`config.mk`:
```
export PLATFORM = asap7
export DESIGN_NAME = add_sub_seq
export DESIGN_NICKNAME = d
export VERILOG_FILES = /design/src/rtl/add_sub_seq_pkg.sv /design/src/rtl/add_sub_seq_chunk.sv /design/src/rtl/add_sub_seq.sv
export SDC_FILE = /design/constraint.sdc
export NUM_CORES = 1
export LEC_CHECK = 0
export ABC_CLOCK_PERIOD_IN_PS = 750
export CAP_MARGIN = 20
export CORE_ASPECT_RATIO = 0.7
export CORE_MARGIN = 1.5
export CORE_UTILIZATION = 23
export CORNER = TC
export DETAILED_ROUTE_END_ITERATION = 10
export DONT_BUFFER_PORTS = 1
export PLACE_DENSITY = 0.42
export SYNTH_ARGS = -nofsm -noshare
export SYNTH_HDL_FRONTEND = slang
export SYNTH_HIERARCHICAL = 1
export SYNTH_MINIMUM_KEEP_SIZE = 0
export SYNTH_SLANG_ARGS = --single-unit
export TNS_END_PERCENT = 30
```
`constraint.sdc`:
```
# times in ps, capacitances in fF
create_clock -name clk -period 750 [get_ports clk]
set_input_delay 0 -clock clk [delete_from_list [all_inputs] [get_ports clk]]
set_output_delay 0 -clock clk [all_outputs]
set_load 5 [all_outputs]
```
`src/rtl/add_sub_seq_pkg.sv`:
```
// Shared types and helpers for the sequential chunked adder/subtractor.
// Holds the FSM state encoding and a minimum-one clog2 used for counter sizing.
package add_sub_seq_pkg;

  typedef enum logic [1:0] {
    IDLE = 2'd0,
    BUSY = 2'd1,
    DONE = 2'd2
  } state_e;

  // Bits needed to index n items, never less than one so a single-chunk build still has a counter.
  function automatic int clog2Min1(input int n);
    int w;
    w = 0;
    while ((1 << w) < n) w++;
    return (w < 1) ? 1 : w;
  endfunction

endpackage

```
`src/rtl/add_sub_seq_chunk.sv`:
```
// Combinational CHUNK-bit ripple of full-adder cells.
// Also exposes the carry into the top bit so the caller can derive signed overflow.
module add_chunk #(
  parameter int CHUNK = 8
) (
  input  logic [CHUNK-1:0] a_i,
  input  logic [CHUNK-1:0] b_i,
  input  logic             c_i,
  output logic [CHUNK-1:0] s_o,
  output logic             c_o,
  output logic             cTop_o
);

  logic [CHUNK:0] carry;

  assign carry[0] = c_i;

  for (genvar i = 0; i < CHUNK; i++) begin : gCell
    assign s_o[i]       = a_i[i] ^ b_i[i] ^ carry[i];
    assign carry[i + 1] = (a_i[i] & b_i[i]) | (carry[i] & (a_i[i] ^ b_i[i]));
  end

  assign c_o    = carry[CHUNK];
  assign cTop_o = carry[CHUNK-1];

endmodule

```
`src/rtl/add_sub_seq.sv`:
```
// Multi-cycle two's-complement adder/subtractor: one CHUNK-bit slice per clock,
// carry registered between slices, valid/ready handshakes on both sides.
module add_sub_seq
  import add_sub_seq_pkg::*;
#(
  parameter int WIDTH = 32,
  parameter int CHUNK = 8
) (
  input  logic             clk,
  input  logic             rst_n,
  input  logic             in_valid,
  output logic             in_ready,
  input  logic [WIDTH-1:0] a,
  input  logic [WIDTH-1:0] b,
  input  logic             c_in,
  input  logic             sub,
  output logic             out_valid,
  input  logic             out_ready,
  output logic [WIDTH-1:0] sum,
  output logic             c_out,
  output logic             ovf,
  output logic             zero
);

  localparam int SAFE_CHUNK = (CHUNK < 1) ? 1 : CHUNK;
  localparam int NCHUNK     = WIDTH / SAFE_CHUNK;
  localparam int CW         = clog2Min1(NCHUNK);
  localparam logic [CW-1:0] LAST = CW'(NCHUNK - 1);

  if (CHUNK < 1) begin : gBadChunk
    $fatal(1, "add_sub_seq: CHUNK must be at least 1");
  end else if ((WIDTH % SAFE_CHUNK) != 0) begin : gBadWidth
    $fatal(1, "add_sub_seq: WIDTH must be a multiple of CHUNK");
  end

  state_e                               state_q, state_d;
  logic [NCHUNK-1:0][SAFE_CHUNK-1:0]    opA_q, opA_d;
  logic [NCHUNK-1:0][SAFE_CHUNK-1:0]    opB_q, opB_d;
  logic [NCHUNK-1:0][SAFE_CHUNK-1:0]    sum_q, sum_d;
  logic                                 carry_q, carry_d;
  logic [CW-1:0]                        cnt_q, cnt_d;
  logic                                 cOut_q, cOut_d;
  logic                                 ovf_q, ovf_d;

  logic [SAFE_CHUNK-1:0] sliceSum;
  logic                  sliceCout;
  logic                  sliceCTop;

  // The slice under work is picked by the counter; operands stay put for the whole operation.
  add_chunk #(
    .CHUNK (SAFE_CHUNK)
  ) uChunk (
    .a_i    (opA_q[cnt_q]),
    .b_i    (opB_q[cnt_q]),
    .c_i    (carry_q),
    .s_o    (sliceSum),
    .c_o    (sliceCout),
    .cTop_o (sliceCTop)
  );

  always_ff @(posedge clk or negedge rst_n) begin
    if (!rst_n) begin
      state_q <= IDLE;
      opA_q   <= '0;
      opB_q   <= '0;
      sum_q   <= '0;
      carry_q <= 1'b0;
      cnt_q   <= '0;
      cOut_q  <= 1'b0;
      ovf_q   <= 1'b0;
    end else begin
      state_q <= state_d;
      opA_q   <= opA_d;
      opB_q   <= opB_d;
      sum_q   <= sum_d;
      carry_q <= carry_d;
      cnt_q   <= cnt_d;
      cOut_q  <= cOut_d;
      ovf_q   <= ovf_d;
    end
  end

  // Subtraction is folded in at accept time as a + ~b + 1, so BUSY only ever adds.
  always_comb begin
    state_d   = state_q;
    opA_d     = opA_q;
    opB_d     = opB_q;
    sum_d     = sum_q;
    carry_d   = carry_q;
    cnt_d     = cnt_q;
    cOut_d    = cOut_q;
    ovf_d     = ovf_q;
    in_ready  = 1'b0;
    out_valid = 1'b0;

    case (state_q)
      IDLE: begin
        in_ready = 1'b1;
        if (in_valid) begin
          opA_d   = a;
          opB_d   = sub ? ~b : b;
          carry_d = sub ? 1'b1 : c_in;
          sum_d   = '0;
          cnt_d   = '0;
          cOut_d  = 1'b0;
          ovf_d   = 1'b0;
          state_d = BUSY;
        end
      end
      BUSY: begin
        sum_d[cnt_q] = sliceSum;
        carry_d      = sliceCout;
        cnt_d        = cnt_q + 1'b1;
        if (cnt_q == LAST) begin
          cOut_d  = sliceCout;
          ovf_d   = sliceCout ^ sliceCTop;
          state_d = DONE;
        end
      end
      DONE: begin
        out_valid = 1'b1;
        if (out_ready) state_d = IDLE;
      end
      default: state_d = IDLE;
    endcase
  end

  assign sum   = sum_q;
  assign c_out = cOut_q;
  assign ovf   = ovf_q;
  assign zero  = out_valid && (sum_q == '0);

endmodule

```
-- Yosys cells after proc, flatten, opt, wreduce, memory -nomap -nowiden
Cells that the tools add are included.
- bits in latches: 0
- output and inout port bits: 37
- bits of input ports: 70
- bits in read-only memories: 0
- register bits: 103
- memory bits (writable): 0
- word-level logic and storage cells: 103
- memories kept: 0
- bitwise logic cells: 42
- div/mod/pow operators: 0
- multiplexer cells: 26
- $lt $le $gt $ge: 2
- add/sub/neg operators: 1
- multipliers: 0
- equality and inequality tests: 6
- reductions and logical operators: 9
- shift operators: 0
- operators by type and width (cell ; number):
    2-to-1 mux 32 bit ; 2
    one-hot mux 32 bit (2 select lines) ; 1
    binary-select mux 8 bit (select 2 bit) ; 2
    bitwise mux 32 bit ; 1
    logical NOT 32 bit ; 1
    inverter 32 bit ; 1
    2-to-1 mux 8 bit ; 3
    bitwise XOR 1 bit ; 17
    bitwise AND 1 bit ; 16
    demux 8 bit (select 2 bit) ; 1
    2-to-1 mux 2 bit ; 4
    OR 1 bit ; 8
    2-to-1 mux 1 bit ; 7
    inequality test 2 bit (second input constant) ; 3
    one-hot mux 1 bit (2 select lines) ; 3
    one-hot mux 2 bit (3 select lines) ; 1
    AND reduction 3 bit ; 2
    == test 2 bit (second input constant) ; 2
    one-hot mux 2 bit (2 select lines) ; 1
    AND reduction 2 bit ; 2
    < comparator 2 x 3 -> 1 bit (second input constant) ; 1
    adder 2 x 1 -> 2 bit (second input constant) ; 1
    == test 2 x 1 -> 1 bit (second input constant) ; 1
    greater-or-equal comparator 2 x 1 -> 1 bit (second input constant) ; 1
    3 further kinds ; 4

-- Logic depth before layout (Yosys ltp)
Gate-level depths: netlist of the first run.
- depth in word-level cells: 22
- depth in mapped cells: 25
- depth with buffers taken out: 22

-- By module
The synthesis of the first run kept the hierarchy.
- by module, submodules not included (module ; seq. area each (um2) ; area each (um2) ; instances ; cells each):
    add_sub_seq ; 39.045 ; 79.709 ; 1 ; 541
    add_chunk ; 0.000 ; 2.799 ; 1 ; 24

-- Worst setup path before layout of the first run
OpenSTA, ideal clock, no wires.
- path kind: reg-to-reg
- start point: register cnt_q[1]
- end point: register ovf_q (netlist: ovf)
- library setup time: 19.6 ps
- data required time: 730.4 ps
- slack: 115.7 ps
- path buffers: 2
- arrival: 614.7 ps
- period minus slack after synthesis: 634.3 ps
- stages on the path, launching flop included: 25
- path through: DFFASRHQNx1 -> INVx1 -> BUFx2 -> BUFx2 -> OA211x2 -> AO21x1 -> FAx1 -> INVx3 -> FAx1 -> INVx3 -> FAx1 -> INVx3 -> FAx1 -> INVx3 -> FAx1 -> INVx3 -> FAx1 -> INVx3 -> FAx1 -> INVx3 -> FAx1 -> INVx3 -> XOR2x2 -> AND4x1 -> AO21x1
- word-level cells in the longest chain between the ends: 22
- elaborated cells on any way between the ends: 42
- those cells by class: 2 x eq/ne; 6 x mux; 33 x bitwise; 1 x reduce/logical
- ends and longest elaborated chain (item ; line ; RTL):
    start: declaration ; add_sub_seq.sv:41 ; logic [CW-1:0] cnt_q, cnt_d;
    start signal: assignment ; add_sub_seq.sv:77 ; cnt_q <= cnt_d;
    binary-select mux 8 bit (select 2 bit) (on tied branches) ; add_sub_seq.sv:53, add_sub_seq.sv:54 ;
    2-to-1 mux 8 bit (on tied branches) ; add_sub_seq.sv:53, add_sub_seq.sv:54 ;
    bitwise XOR 1 bit ; add_sub_seq_chunk.sv:20 ; assign carry[i + 1] = (a_i[i] & b_i[i]) | (carry[i] & (a_i[i] ^ b_i[i]));
    bitwise AND 1 bit ; add_sub_seq_chunk.sv:20 ;
    OR 1 bit ; add_sub_seq_chunk.sv:20 ;
    bitwise AND 1 bit ; add_sub_seq_chunk.sv:20 ;
    OR 1 bit ; add_sub_seq_chunk.sv:20 ;
    bitwise AND 1 bit ; add_sub_seq_chunk.sv:20 ;
    (+8 left out) ; -- ;
    OR 1 bit * ; add_sub_seq_chunk.sv:20 ;
    net sliceCTop ; add_sub_seq.sv:47 ; logic sliceCTop;
    bitwise AND 1 bit * ; add_sub_seq_chunk.sv:20 ;
    OR 1 bit * ; add_sub_seq_chunk.sv:20 ;
    net sliceCout ; add_sub_seq.sv:46 ; logic sliceCout;
    bitwise XOR 1 bit * ; add_sub_seq.sv:116 ; ovf_d = sliceCout ^ sliceCTop;
    2-to-1 mux 1 bit * ; add_sub_seq.sv:114 ; if (cnt_q == LAST) begin
    one-hot mux 1 bit (2 select lines) * ; add_sub_seq.sv:96 ; case (state_q)
    end signal: assignment ; add_sub_seq.sv:79 ; ovf_q <= ovf_d;
    end: declaration ; add_sub_seq.sv:43 ; logic ovf_q, ovf_d;
The timed path passes the listed nets; every way through them passes the cells marked *. The select of a mux whose other input is x is not followed.
A chain may end at the register's enable or synchronous reset.

-- Worst setup path in the final report of the first run
- start point: register cnt_q[0]
- end point: register ovf_q (netlist: ovf)
The elaborated chain is that of the path after synthesis.

==> flow_summary.json, run 1 <==
{
  "p_sw_frac": 0.449,
  "p_int_mw": 0.622,
  "routed-wl-m4_um": 176,
  "synthArstFlopShare": 1.00,
  "end_kind": "register",
  "hp-class": "in2reg",
  "vias": 6059,
  "slowest_stage": "DFFASRHQNx1",
  "syn2layout_area_growth_pct": 28.3,
  "finalSetupTns_ps": 0,
  "cp_max_fo": 32,
  "seq_area_frac_synth": 0.473,
  "status": "finished, final reports clean",
  "grt_pass1_wl_um": 3160,
  "drtIter0Drc": 100,
  "cp.arrival_ps": 688,
  "viasPerCell": 6.15,
  "p_comb_frac": 0.612,
  "num_io_pins": 107,
  "ctsLongestPathBuffers": 2,
  "final_common_cell": "BUFx2",
  "switching_power_mw": 0.508,
  "peakVddDrop_uv": 3000,
  "htreeDepth": 3,
  "wl_per_cell_um": 2.22,
  "ys_warn_count": 33,
  "max_slew_margin": 0.179,
  "cp-start-kind": "register",
  "finalHoldViolations": 0,
  "final_cell_mix": "BUFx2, DFFASRHQNx1, TIEHIx1",
  "gp_congestion": 0.534,
  "rsz0062_at_grt": "no",
  "initial_core_util": 0.233,
  "nFillCells": 1772,
  "antennaDiodeCount": 0,
  "fin_crit_sh": 0.860,
  "wl_m2_um": 1000,
  "placed_cell_area_sq_um": 87.3,
  "ys.flop_type": "DFFASRHQNx1",
  "grt_pass1_vias": 5295,
  "max_stage_delay_ps": 65,
  "synth_cells": 565,
  "ys_types": 33,
  "clock_sinks": 103,
  "drc_errors": 0,
  "cts_setup_buffers": 0,
  "leakage_nw": 71.1,
  "fin_area_sq_um": 106,
  "clock_skew_ps": 4.36,
  "fmax_mhz": 1550,
  "crit_buf_inv": 9,
  "path_delay_family": "adder cells",
  "fin_nets": 943,
  "clockRootBuffer": "BUFx8",
  "path_clk_slew_ps": 21,
  "drv_slew": 0,
  "dr.pass1.iters": 2,
  "grt.total_usage": 0.0544,
  "postRouteAntennaNets": 0,
  "layout-drive-gt1-share": 0.438,
  "placement.io_buffers": 0,
  "die_h_um": 18.8,
  "hpwl_um": 1520,
  "rows": 58,
  "fin_crit_ps": 645,
  "avgSynthCellArea_sq_um": 0.146,
  "cap_viol_max_count": 0,
  "wl_m3_um": 916,
  "wl_um": 2180,
  "syn_area_sq_um": 82.5,
  "power.density_nw_per_um2": 10700,
  "setup_viol": 0,
  "tightest_slew_ps": 263,
  "ys_seq_elements": 103,
  "clock_latency_ps": 60,
  "p_clk_frac": 0.103,
  "die-area_sq_um": 483,
  "p_seq_frac": 0.284,
  "critPathRequiredTime_ps": 793,
  "overflow": 0,
  "grt_start_max_net_pins": 104,
  "cp_cell_sequence": "BUFx3 -> NAND2x1 -> OA211x2 -> AO21x1 -> FAx1 -> INVx3 -> FAx1 -> INVx3 -> FAx1 -> INVx3 -> FAx1 -> INVx3 -> FAx1 -> INVx3 -> FAx1 -> INVx3 -> FAx1 -> INVx3 -> FAx1 -> INVx3 -> XOR2x2 -> AND4x1 -> AO21x1",
  "worst-setup-path-type": "reg2reg",
  "cts_buffers": 9,
  "coreArea_sq_um": 353,
  "fp.dieW_um": 25.6,
  "cts_tree": "done"
}
==> registers in the layout, summed over array words and instances (netlist names) <==
register,cells
c_out,1
cnt_q,2
state_q,2
ovf,1
carry_q,1
opA_q,32
opB_q,32
sum,32
==> power by group through the flow <==
stage,Sequential [mW],Clock [mW],Combinational (mW)
after floorplan,0.313,0,0.565
after global placement,0.327,0,0.631
after detailed placement,0.326,0,0.633
after CTS,0.322,0.119,0.695
after global routing,0.326,0.124,0.739
final,0.321,0.117,0.692
==> synth_stat cells, types with 10 or more instances <==
| library cell | number | area share |
|---|---|---|
| NOR2x1 | 34 | 0.036 |
| INVx3 | 16 | 0.014 |
| AO21x1 | 74 | 0.078 |
| XNOR2x2 | 16 | 0.031 |
| XOR2x2 | 17 | 0.033 |
| BUFx2 | 16 | 0.014 |
| OA21x2 | 42 | 0.052 |
| DFFASRHQNx1 | 103 | 0.47 |
| AND3x1 | 10 | 0.011 |
| AND4x1 | 10 | 0.012 |
| BUFx3 | 12 | 0.013 |
| AND2x2 | 18 | 0.019 |
| INVx1 | 70 | 0.037 |
| NAND2x1 | 49 | 0.052 |
| OA211x2 | 17 | 0.024 |
==> metrics by stage <==
stage / utilization / power (mW) / hold WS [ps] / cells / setup slack [ps]
after global placement: 0.247 / 0.958 / -14.7 / 751 / 105
after floorplan: - / 0.879 / -21.2 / 667 / 116
after global routing: 0.299 / 1.19 / 1.43 / 986 / 75.2
after detailed placement: 0.247 / 0.959 / -14.3 / 751 / 101
final: 0.299 / 1.13 / 3.18 / 986 / 105
after CTS: 0.286 / 1.14 / -33.1 / 922 / 99.8
==> per-layer routing <==
metal  vias up  share of wire  GRT usage
M3         224           0.42     0.0901
M5           0          0.039     0.0172
M6           0              0          0
M4          77          0.081     0.0283
M7           -              0          0
M2        3456           0.46      0.135
M1        2302              -          -
==> path summary, 6_finish.rpt <==
path	from	to	slack (ps)	cells past startpoint
min in group asynchronous	rst_n	opB_q[19]$_DFFE_PN0P_	13	5
worst max register to register	cnt_q[0]$_DFFE_PN0P_	ovf$_DFFE_PN0P_	105	23
worst min register to register	opB_q[5]$_DFFE_PN0P_	opB_q[5]$_DFFE_PN0P_	72	2
max in group asynchronous	rst_n	opA_q[4]$_DFFE_PN0P_	657	5
worst min-delay path	sub	opB_q[1]$_DFFE_PN0P_	3	5
worst max-delay path	cnt_q[0]$_DFFE_PN0P_	ovf$_DFFE_PN0P_	105	23
==> worst reg2reg max path: stages, from the launching register on <==
cell	delay [ps]
DFFASRHQNx1	65
BUFx3	54
NAND2x1	18
OA211x2	38
AO21x1	28
FAx1	32
INVx3	12
FAx1	30
INVx3	12
FAx1	30
INVx3	12
FAx1	30
INVx3	12
FAx1	30
INVx3	12
FAx1	30
INVx3	12
FAx1	30
INVx3	15
FAx1	32
INVx3	15
XOR2x2	34
AND4x1	30
AO21x1	16
==> timing repair <==
item,in CTS,in global routing
endpoints found under the setup margin,0,0
hold buffers,155,64
hold endpoints to repair,171,30
==> logic make-up (layout without fill, tap and decap cells) <==
logic type / Yosys count / in the layout / share of synthesized area
AOI/OAI and AO/OA: 162 / 162 / 0.199
xor gates and xnor gates: 33 / 33 / 0.0641
adders and majority gates: 8 / 8 / 0.0198
buffers and inverters: 126 / 329 / 0.0977
DFF: 103 / 103 / 0.473
other: 1 / 103 / 0.000530
and+or+nand+nor: 132 / 132 / 0.146
==> area by class of cell <==
cell class	instances	area [sq um]	area share
Tap cell	116	3.38	0.0320
Inverter	88	4.39	0.0415
Clock buffer	10	1.78	0.0168
Tie cell	103	4.51	0.0426
Multi-Input combinational cell	335	35.4	0.334
Sequential cell	103	39.0	0.369
Clock inverter	6	0.642	0.00606
Timing Repair Buffer	225	16.8	0.158
No activity file was read; power rests on OpenSTA's default activity.
==> inputs of run 2 (changes only) <==
--- a/config.mk
+++ b/config.mk
@@ -5,15 +5,18 @@
 export SDC_FILE = /design/constraint.sdc
 export NUM_CORES = 1
 export LEC_CHECK = 0
+export ABC_AREA = 1
 export ABC_CLOCK_PERIOD_IN_PS = 750
 export CAP_MARGIN = 20
+export CELL_PAD_IN_SITES_DETAIL_PLACEMENT = 0
+export CELL_PAD_IN_SITES_GLOBAL_PLACEMENT = 2
 export CORE_ASPECT_RATIO = 0.7
 export CORE_MARGIN = 1.5
 export CORE_UTILIZATION = 23
 export CORNER = TC
 export DETAILED_ROUTE_END_ITERATION = 10
 export DONT_BUFFER_PORTS = 1
-export PLACE_DENSITY = 0.42
+export PLACE_DENSITY = 0.53
 export SYNTH_ARGS = -nofsm -noshare
 export SYNTH_HDL_FRONTEND = slang
 export SYNTH_HIERARCHICAL = 1
==> run 2 against run 1 <==
- clock power fell by 10%
- clock-buffer cell count rose by 1
- fmax fell by 5.1%
- critical path depth did not move
- core utilization fell by 0.39 points
- wire length rose by 0.14%
- first-iteration DRC count rose by 49%
- flip-flop and latch count did not move
- register-to-register slack got worse by 35 ps
- critical path type unchanged
- critical endpoint is now sum[31]$_DFFE_PN0P_
- highest routed layer unchanged
==> flow_summary.json, run 2 <==
{
  "crit_start": "cnt_q[1]$_DFFE_PN0P_",
  "hpwl_um": 1610,
  "viasPerCell": 6.08,
  "grt_start_max_net_pins": 104,
  "r2r-start": "cnt_q[1]$_DFFE_PN0P_",
  "finalHoldViolations": 0,
  "grt_pass1_vias": 5425,
  "cts_tree": "done",
  "max_slew_margin": 0.0261,
  "critPathRequiredTime_ps": 787,
  "cp_max_fo": 25,
  "ctsHoldBuffers": 155,
  "fin_nets": 951,
  "die-area_sq_um": 496,
  "clock_sinks": 103,
  "ys_top_cells_by_count": "DFFASRHQNx1, NOR2x1, AO21x2",
  "wl_m2_um": 983,
  "initial_core_util": 0.233,
  "drtIter0Drc": 149,
  "syn2layout_area_growth_pct": 27.1,
  "worst-setup-path-type": "reg2reg",
  "avgSynthCellArea_sq_um": 0.153,
  "holdWs_ps": 1.82,
  "leakage_nw": 69.4,
  "drv_slew": 0,
  "die_h_um": 19.1,
  "postRouteAntennaNets": 0,
  "clock_skew_ps": 4.07,
  "final_cell_mix": "BUFx2, DFFASRHQNx1, TIEHIx1",
  "status": "finished, final reports clean",
  "ys_warn_count": 33,
  "placement.io_buffers": 0,
  "cts_setup_buffers": 0,
  "dp_slack_ps": 70.9,
  "clock_latency_ps": 57,
  "p_comb_frac": 0.620,
  "fin_crit_sh": 0.906,
  "synth_top_area_cell": "DFFASRHQNx1",
  "grt_pass1_wl_um": 3210,
  "grt.total_usage": 0.0529,
  "ys.flop_type": "DFFASRHQNx1",
  "ys_types": 34,
  "rsz0062_at_grt": "no",
  "path_clk_slew_ps": 20,
  "p_seq_frac": 0.290,
  "p_clk_frac": 0.089,
  "ys_top_cells_by_area": "DFFASRHQNx1, NOR2x1, XOR2x2",
  "vias": 6046,
  "switching_power_mw": 0.555,
  "fin_crit_ps": 679,
  "rr_worst_depth": 23,
  "htreeDepth": 3,
  "num_io_pins": 107,
  "drc_errors": 0,
  "ys_seq_elements": 103,
  "setup_ws_ps": 70.7,
  "cp.arrival_ps": 716,
  "nFillCells": 1716,
  "end_kind": "register",
  "peakVddDrop_uv": 2870,
  "synth_cells": 556,
  "final_common_cell": "BUFx2",
  "cts_buffers": 9,
  "wl_per_cell_um": 2.20,
  "layout-drive-gt1-share": 0.421,
  "fp.dieW_um": 26.0,
  "syn_area_sq_um": 85.0,
  "antennaDiodeCount": 0,
  "rows": 59,
  "ctsLongestPathBuffers": 2,
  "p_int_mw": 0.617,
  "synth.most_common_cell": "DFFASRHQNx1",
  "setup_viol": 0,
  "cap_viol_max_count": 0,
  "seq_area_frac_synth": 0.459,
  "wl_m3_um": 995,
  "gp_congestion": 0.538,
  "clockRootBuffer": "BUFx8",
  "hp-class": "in2async",
  "cp-start-kind": "register",
  "overflow": 0,
  "power.density_nw_per_um2": 10800,
  "tightest_slew_ps": 312,
  "synthDominantCellAreaShare": 0.459,
  "finalSetupTns_ps": 0,
  "p_sw_frac": 0.474,
  "fmax_mhz": 1470,
  "wl_um": 2190,
  "synthArstFlopShare": 1.00,
  "coreArea_sq_um": 366,
  "dr.pass1.iters": 3,
  "r2r_slack_ps": 71,
  "routed-wl-m4_um": 128
}
run 2: final timing paths:
check                                   endpoint
max                          sum[31]$_DFFE_PN0P_
min                        opB_q[10]$_DFFE_PN0P_
max reg2reg                  sum[31]$_DFFE_PN0P_
min reg2reg                    c_out$_DFFE_PN0P_
max in group asynchronous    carry_q$_DFFE_PN0P_
min in group clk           opA_q[15]$_DFFE_PN0P_
run 2: cell type report:
cell class	count	area [sq um]	area share
Inverter	68	3.63	0.0336
Tie cell	103	4.51	0.0417
Sequential cell	103	39.0	0.361
Multi-Input combinational cell	349	37.7	0.349
Tap cell	118	3.44	0.0318
Clock buffer	11	1.82	0.0169
Clock inverter	3	0.248	0.00229
Timing Repair Buffer	239	17.7	0.164
run 2: critical path, cell delays in order (launching register included):
cell	delay (ps)
DFFASRHQNx1	78
AND2x2	37
INVx3	35
OAI22x1	22
AO21x1	32
FAx1	35
INVx3	12
FAx1	30
INVx3	12
FAx1	30
INVx3	12
FAx1	31
INVx3	12
FAx1	31
INVx3	12
FAx1	30
INVx3	12
FAx1	30
INVx3	15
FAx1	61
INVx3	16
INVx1	15
OR3x1	34
OAI21x1	9
run 2: kinds of logic after synthesis:
family,share of synthesized area
AOI/OAI and AO/OA,0.200
and+or+nand+nor,0.162
other,0.000515
xor gates and xnor gates,0.0623
DFF,0.459
adders and majority gates,0.0192
buffers and inverters,0.0969
run 2: metal layers:
layer | part of all wire | GRT usage | vias up
M3 | 0.45 | 0.0960 | 258
M7 | 0 | 0 | -
M4 | 0.059 | 0.0179 | 79
M2 | 0.45 | 0.130 | 3418
M6 | 0 | 0 | 0
M5 | 0.037 | 0.0157 | 0
M1 | - | - | 2291
run 2: metrics by stage:
| step | instance area (sq um) | power (mW) | util | cells |
|---|---|---|---|---|
| CTS | 102 | 1.17 | 0.280 | 915 |
| global route | 108 | 1.23 | 0.296 | 994 |
| global placement | 88.7 | 0.993 | 0.243 | 746 |
| finish | 108 | 1.17 | 0.296 | 994 |
| detailed placement | 88.7 | 0.993 | 0.243 | 746 |
| floorplan | 89.5 | 0.948 | - | 658 |
run 2: power by group through the flow:
stage	Sequential (mW)	Clock (mW)	Combinational, mW
5_1_grt	0.346	0.111	0.769
4_1_cts	0.342	0.107	0.723
3_5_place_dp	0.345	0	0.648
3_3_place_gp	0.348	0	0.646
2_1_floorplan	0.327	0	0.621
6_report	0.340	0.105	0.727
==> inputs of run 3 (changes only) <==
--- a/config.mk
+++ b/config.mk
@@ -8,7 +8,7 @@
 export ABC_AREA = 1
 export ABC_CLOCK_PERIOD_IN_PS = 750
 export CAP_MARGIN = 20
-export CELL_PAD_IN_SITES_DETAIL_PLACEMENT = 0
+export CELL_PAD_IN_SITES_DETAIL_PLACEMENT = 1
 export CELL_PAD_IN_SITES_GLOBAL_PLACEMENT = 2
 export CORE_ASPECT_RATIO = 0.7
 export CORE_MARGIN = 1.5
==> run 3 against run 2 <==
- the flow now finishes with violations (hold timing)
- sequential share of layout area hardly changed
- register-to-register slack improved by 4 ps
- fmax rose by 0.60%
- clock skew grew 0.20 ps
- hold slack got worse by 3.0 ps
- total power grew 0.38%
- clock-buffer cell count unchanged
- combinational power hardly changed
- clock power about the same
- wire length is 2.9% higher
- critical path type unchanged
- largest power group unchanged
==> flow_summary.json, run 3 (synthesized netlist as in run 2, its figures left out) <==
{
  "grt.total_usage": 0.0546,
  "hpwl_um": 1650,
  "grt_pass1_wl_um": 3330,
  "m4_usage": 0.0186,
  "cp_max_fo": 24,
  "end_kind": "register",
  "grt-busiest-layer": "M2",
  "max_stage_delay_ps": 79,
  "finalSetupTns_ps": 0,
  "rr_worst_depth": 24,
  "path_clk_slew_ps": 19,
  "ctsHoldBuffers": 153,
  "drtIter0Drc": 51,
  "gp_congestion": 0.538,
  "die_h_um": 19.1,
  "cts_buffers": 9,
  "dr.pass1.iters": 4,
  "cp-start-kind": "register",
  "seqCellArea_sq_um": 39.0,
  "setup_viol": 0,
  "layout-drive-gt1-share": 0.420,
  "drv_slew": 0,
  "final_cells": 992,
  "dp.cells": 746,
  "cp_cell_sequence": "INVx4 -> NOR2x2 -> INVx4 -> OAI22x1 -> AO21x1 -> FAx1 -> INVx3 -> FAx1 -> INVx3 -> FAx1 -> INVx3 -> FAx1 -> INVx3 -> FAx1 -> INVx3 -> FAx1 -> INVx3 -> FAx1 -> INVx3 -> FAx1 -> INVx3 -> INVx1 -> OR3x1 -> OAI21x1",
  "worst-setup-path-type": "reg2reg",
  "cts_setup_buffers": 0,
  "fin_crit_ps": 675,
  "antennaDiodeCount": 0,
  "cap_viol_max_count": 0,
  "max_slew_margin": 0.0448,
  "die-area_sq_um": 496,
  "fin_crit_sh": 0.900,
  "holdWs_ps": -1.16,
  "power.density_nw_per_um2": 10900,
  "overflow": 0,
  "slowest_stage": "DFFASRHQNx1",
  "fp.dieW_um": 26.0,
  "tightest_slew_ps": 306,
  "clockRootBuffer": "BUFx8",
  "wl_um": 2250,
  "multi_input_area_sq_um": 37.7,
  "m2_usage": 0.131,
  "clock_skew_ps": 4.27,
  "fmax_mhz": 1480,
  "crit_buf_inv": 11,
  "finalHoldViolations": 1,
  "nFillCells": 1982,
  "vias": 6030,
  "initial_core_util": 0.233,
  "clock_latency_ps": 58,
  "violations": "hold timing",
  "hp-class": "in2async",
  "peakVddDrop_uv": 2810,
  "final_common_cell": "BUFx2",
  "clock_sinks": 103,
  "ctsLongestPathBuffers": 2,
  "placement.io_buffers": 0,
  "wl_per_cell_um": 2.27,
  "postRouteAntennaNets": 0,
  "syn2layout_area_growth_pct": 27.0,
  "viasPerCell": 6.08,
  "cp.arrival_ps": 713,
  "final_cell_mix": "BUFx2, DFFASRHQNx1, TIEHIx1",
  "num_io_pins": 107,
  "coreArea_sq_um": 366,
  "path_delay_family": "adder cells",
  "drc_errors": 0,
  "grt_start_max_net_pins": 104,
  "cts_tree": "done",
  "leakage_nw": 69.3,
  "use_m3": 0.102,
  "path_depth": 24,
  "critPathRequiredTime_ps": 788,
  "grt_pass1_vias": 5609,
  "rsz0062_at_grt": "no",
  "htreeDepth": 3,
  "rows": 59,
  "fin_nets": 949,
  "status": "finished, violations left"
}
==> run 3: per-stage QoR <==
step           power (mW)  setup WS, ps  instance area, sq um  utilization
2_1_floorplan       0.948           100                  89.5            -
3_3_place_gp        0.993          75.7                  88.7        0.243
3_5_place_dp        0.996          69.8                  88.7        0.243
4_1_cts              1.18          69.4                   102        0.279
5_1_grt              1.23          41.5                   108        0.295
6_report             1.18          74.7                   108        0.295
==> run 3: tightest hold or removal path, cell delays in order <==
cell,delay (ps)
BUFx2,13
BUFx2,16
BUFx8,20
BUFx8,41
==> run 3: final timing paths <==
kind                                      start                    end  slack [ps]
max reg2reg                cnt_q[1]$_DFFE_PN0P_    sum[15]$_DFFE_PN0P_          75
min                                       rst_n  opB_q[11]$_DFFE_PN0P_          -1
max                        cnt_q[1]$_DFFE_PN0P_    sum[15]$_DFFE_PN0P_          75
min reg2reg                   c_out$_DFFE_PN0P_      c_out$_DFFE_PN0P_          56
min in group clk                          a[23]  opA_q[23]$_DFFE_PN0P_           2
max in group asynchronous                 rst_n  opA_q[15]$_DFFE_PN0P_         682
==> run 3: power by group <==
group	switching [mW]	total (mW)	internal, mW
Sequential	0.0807	0.341	0.261
Combinational	0.422	0.730	0.308
Clock	0.0562	0.105	0.0486
Total	0.559	1.18	0.617
==> run 3: per-layer routing <==
layer / up-vias / routed length, um
M3: 232 / 1050
M7: - / 0
M4: 79 / 128
M1: 2288 / -
M5: 0 / 72
M6: 0 / 0
M2: 3431 / 996
==> run 3: layout make-up <==
cell class | instances | area share
tap | 118 | 0.0319
clock inverter | 3 | 0.00230
inverter | 68 | 0.0336
multi-input combinational | 349 | 0.349
tie | 103 | 0.0417
clock buffer | 11 | 0.0169
timing repair buffer | 237 | 0.163
sequential | 103 | 0.362
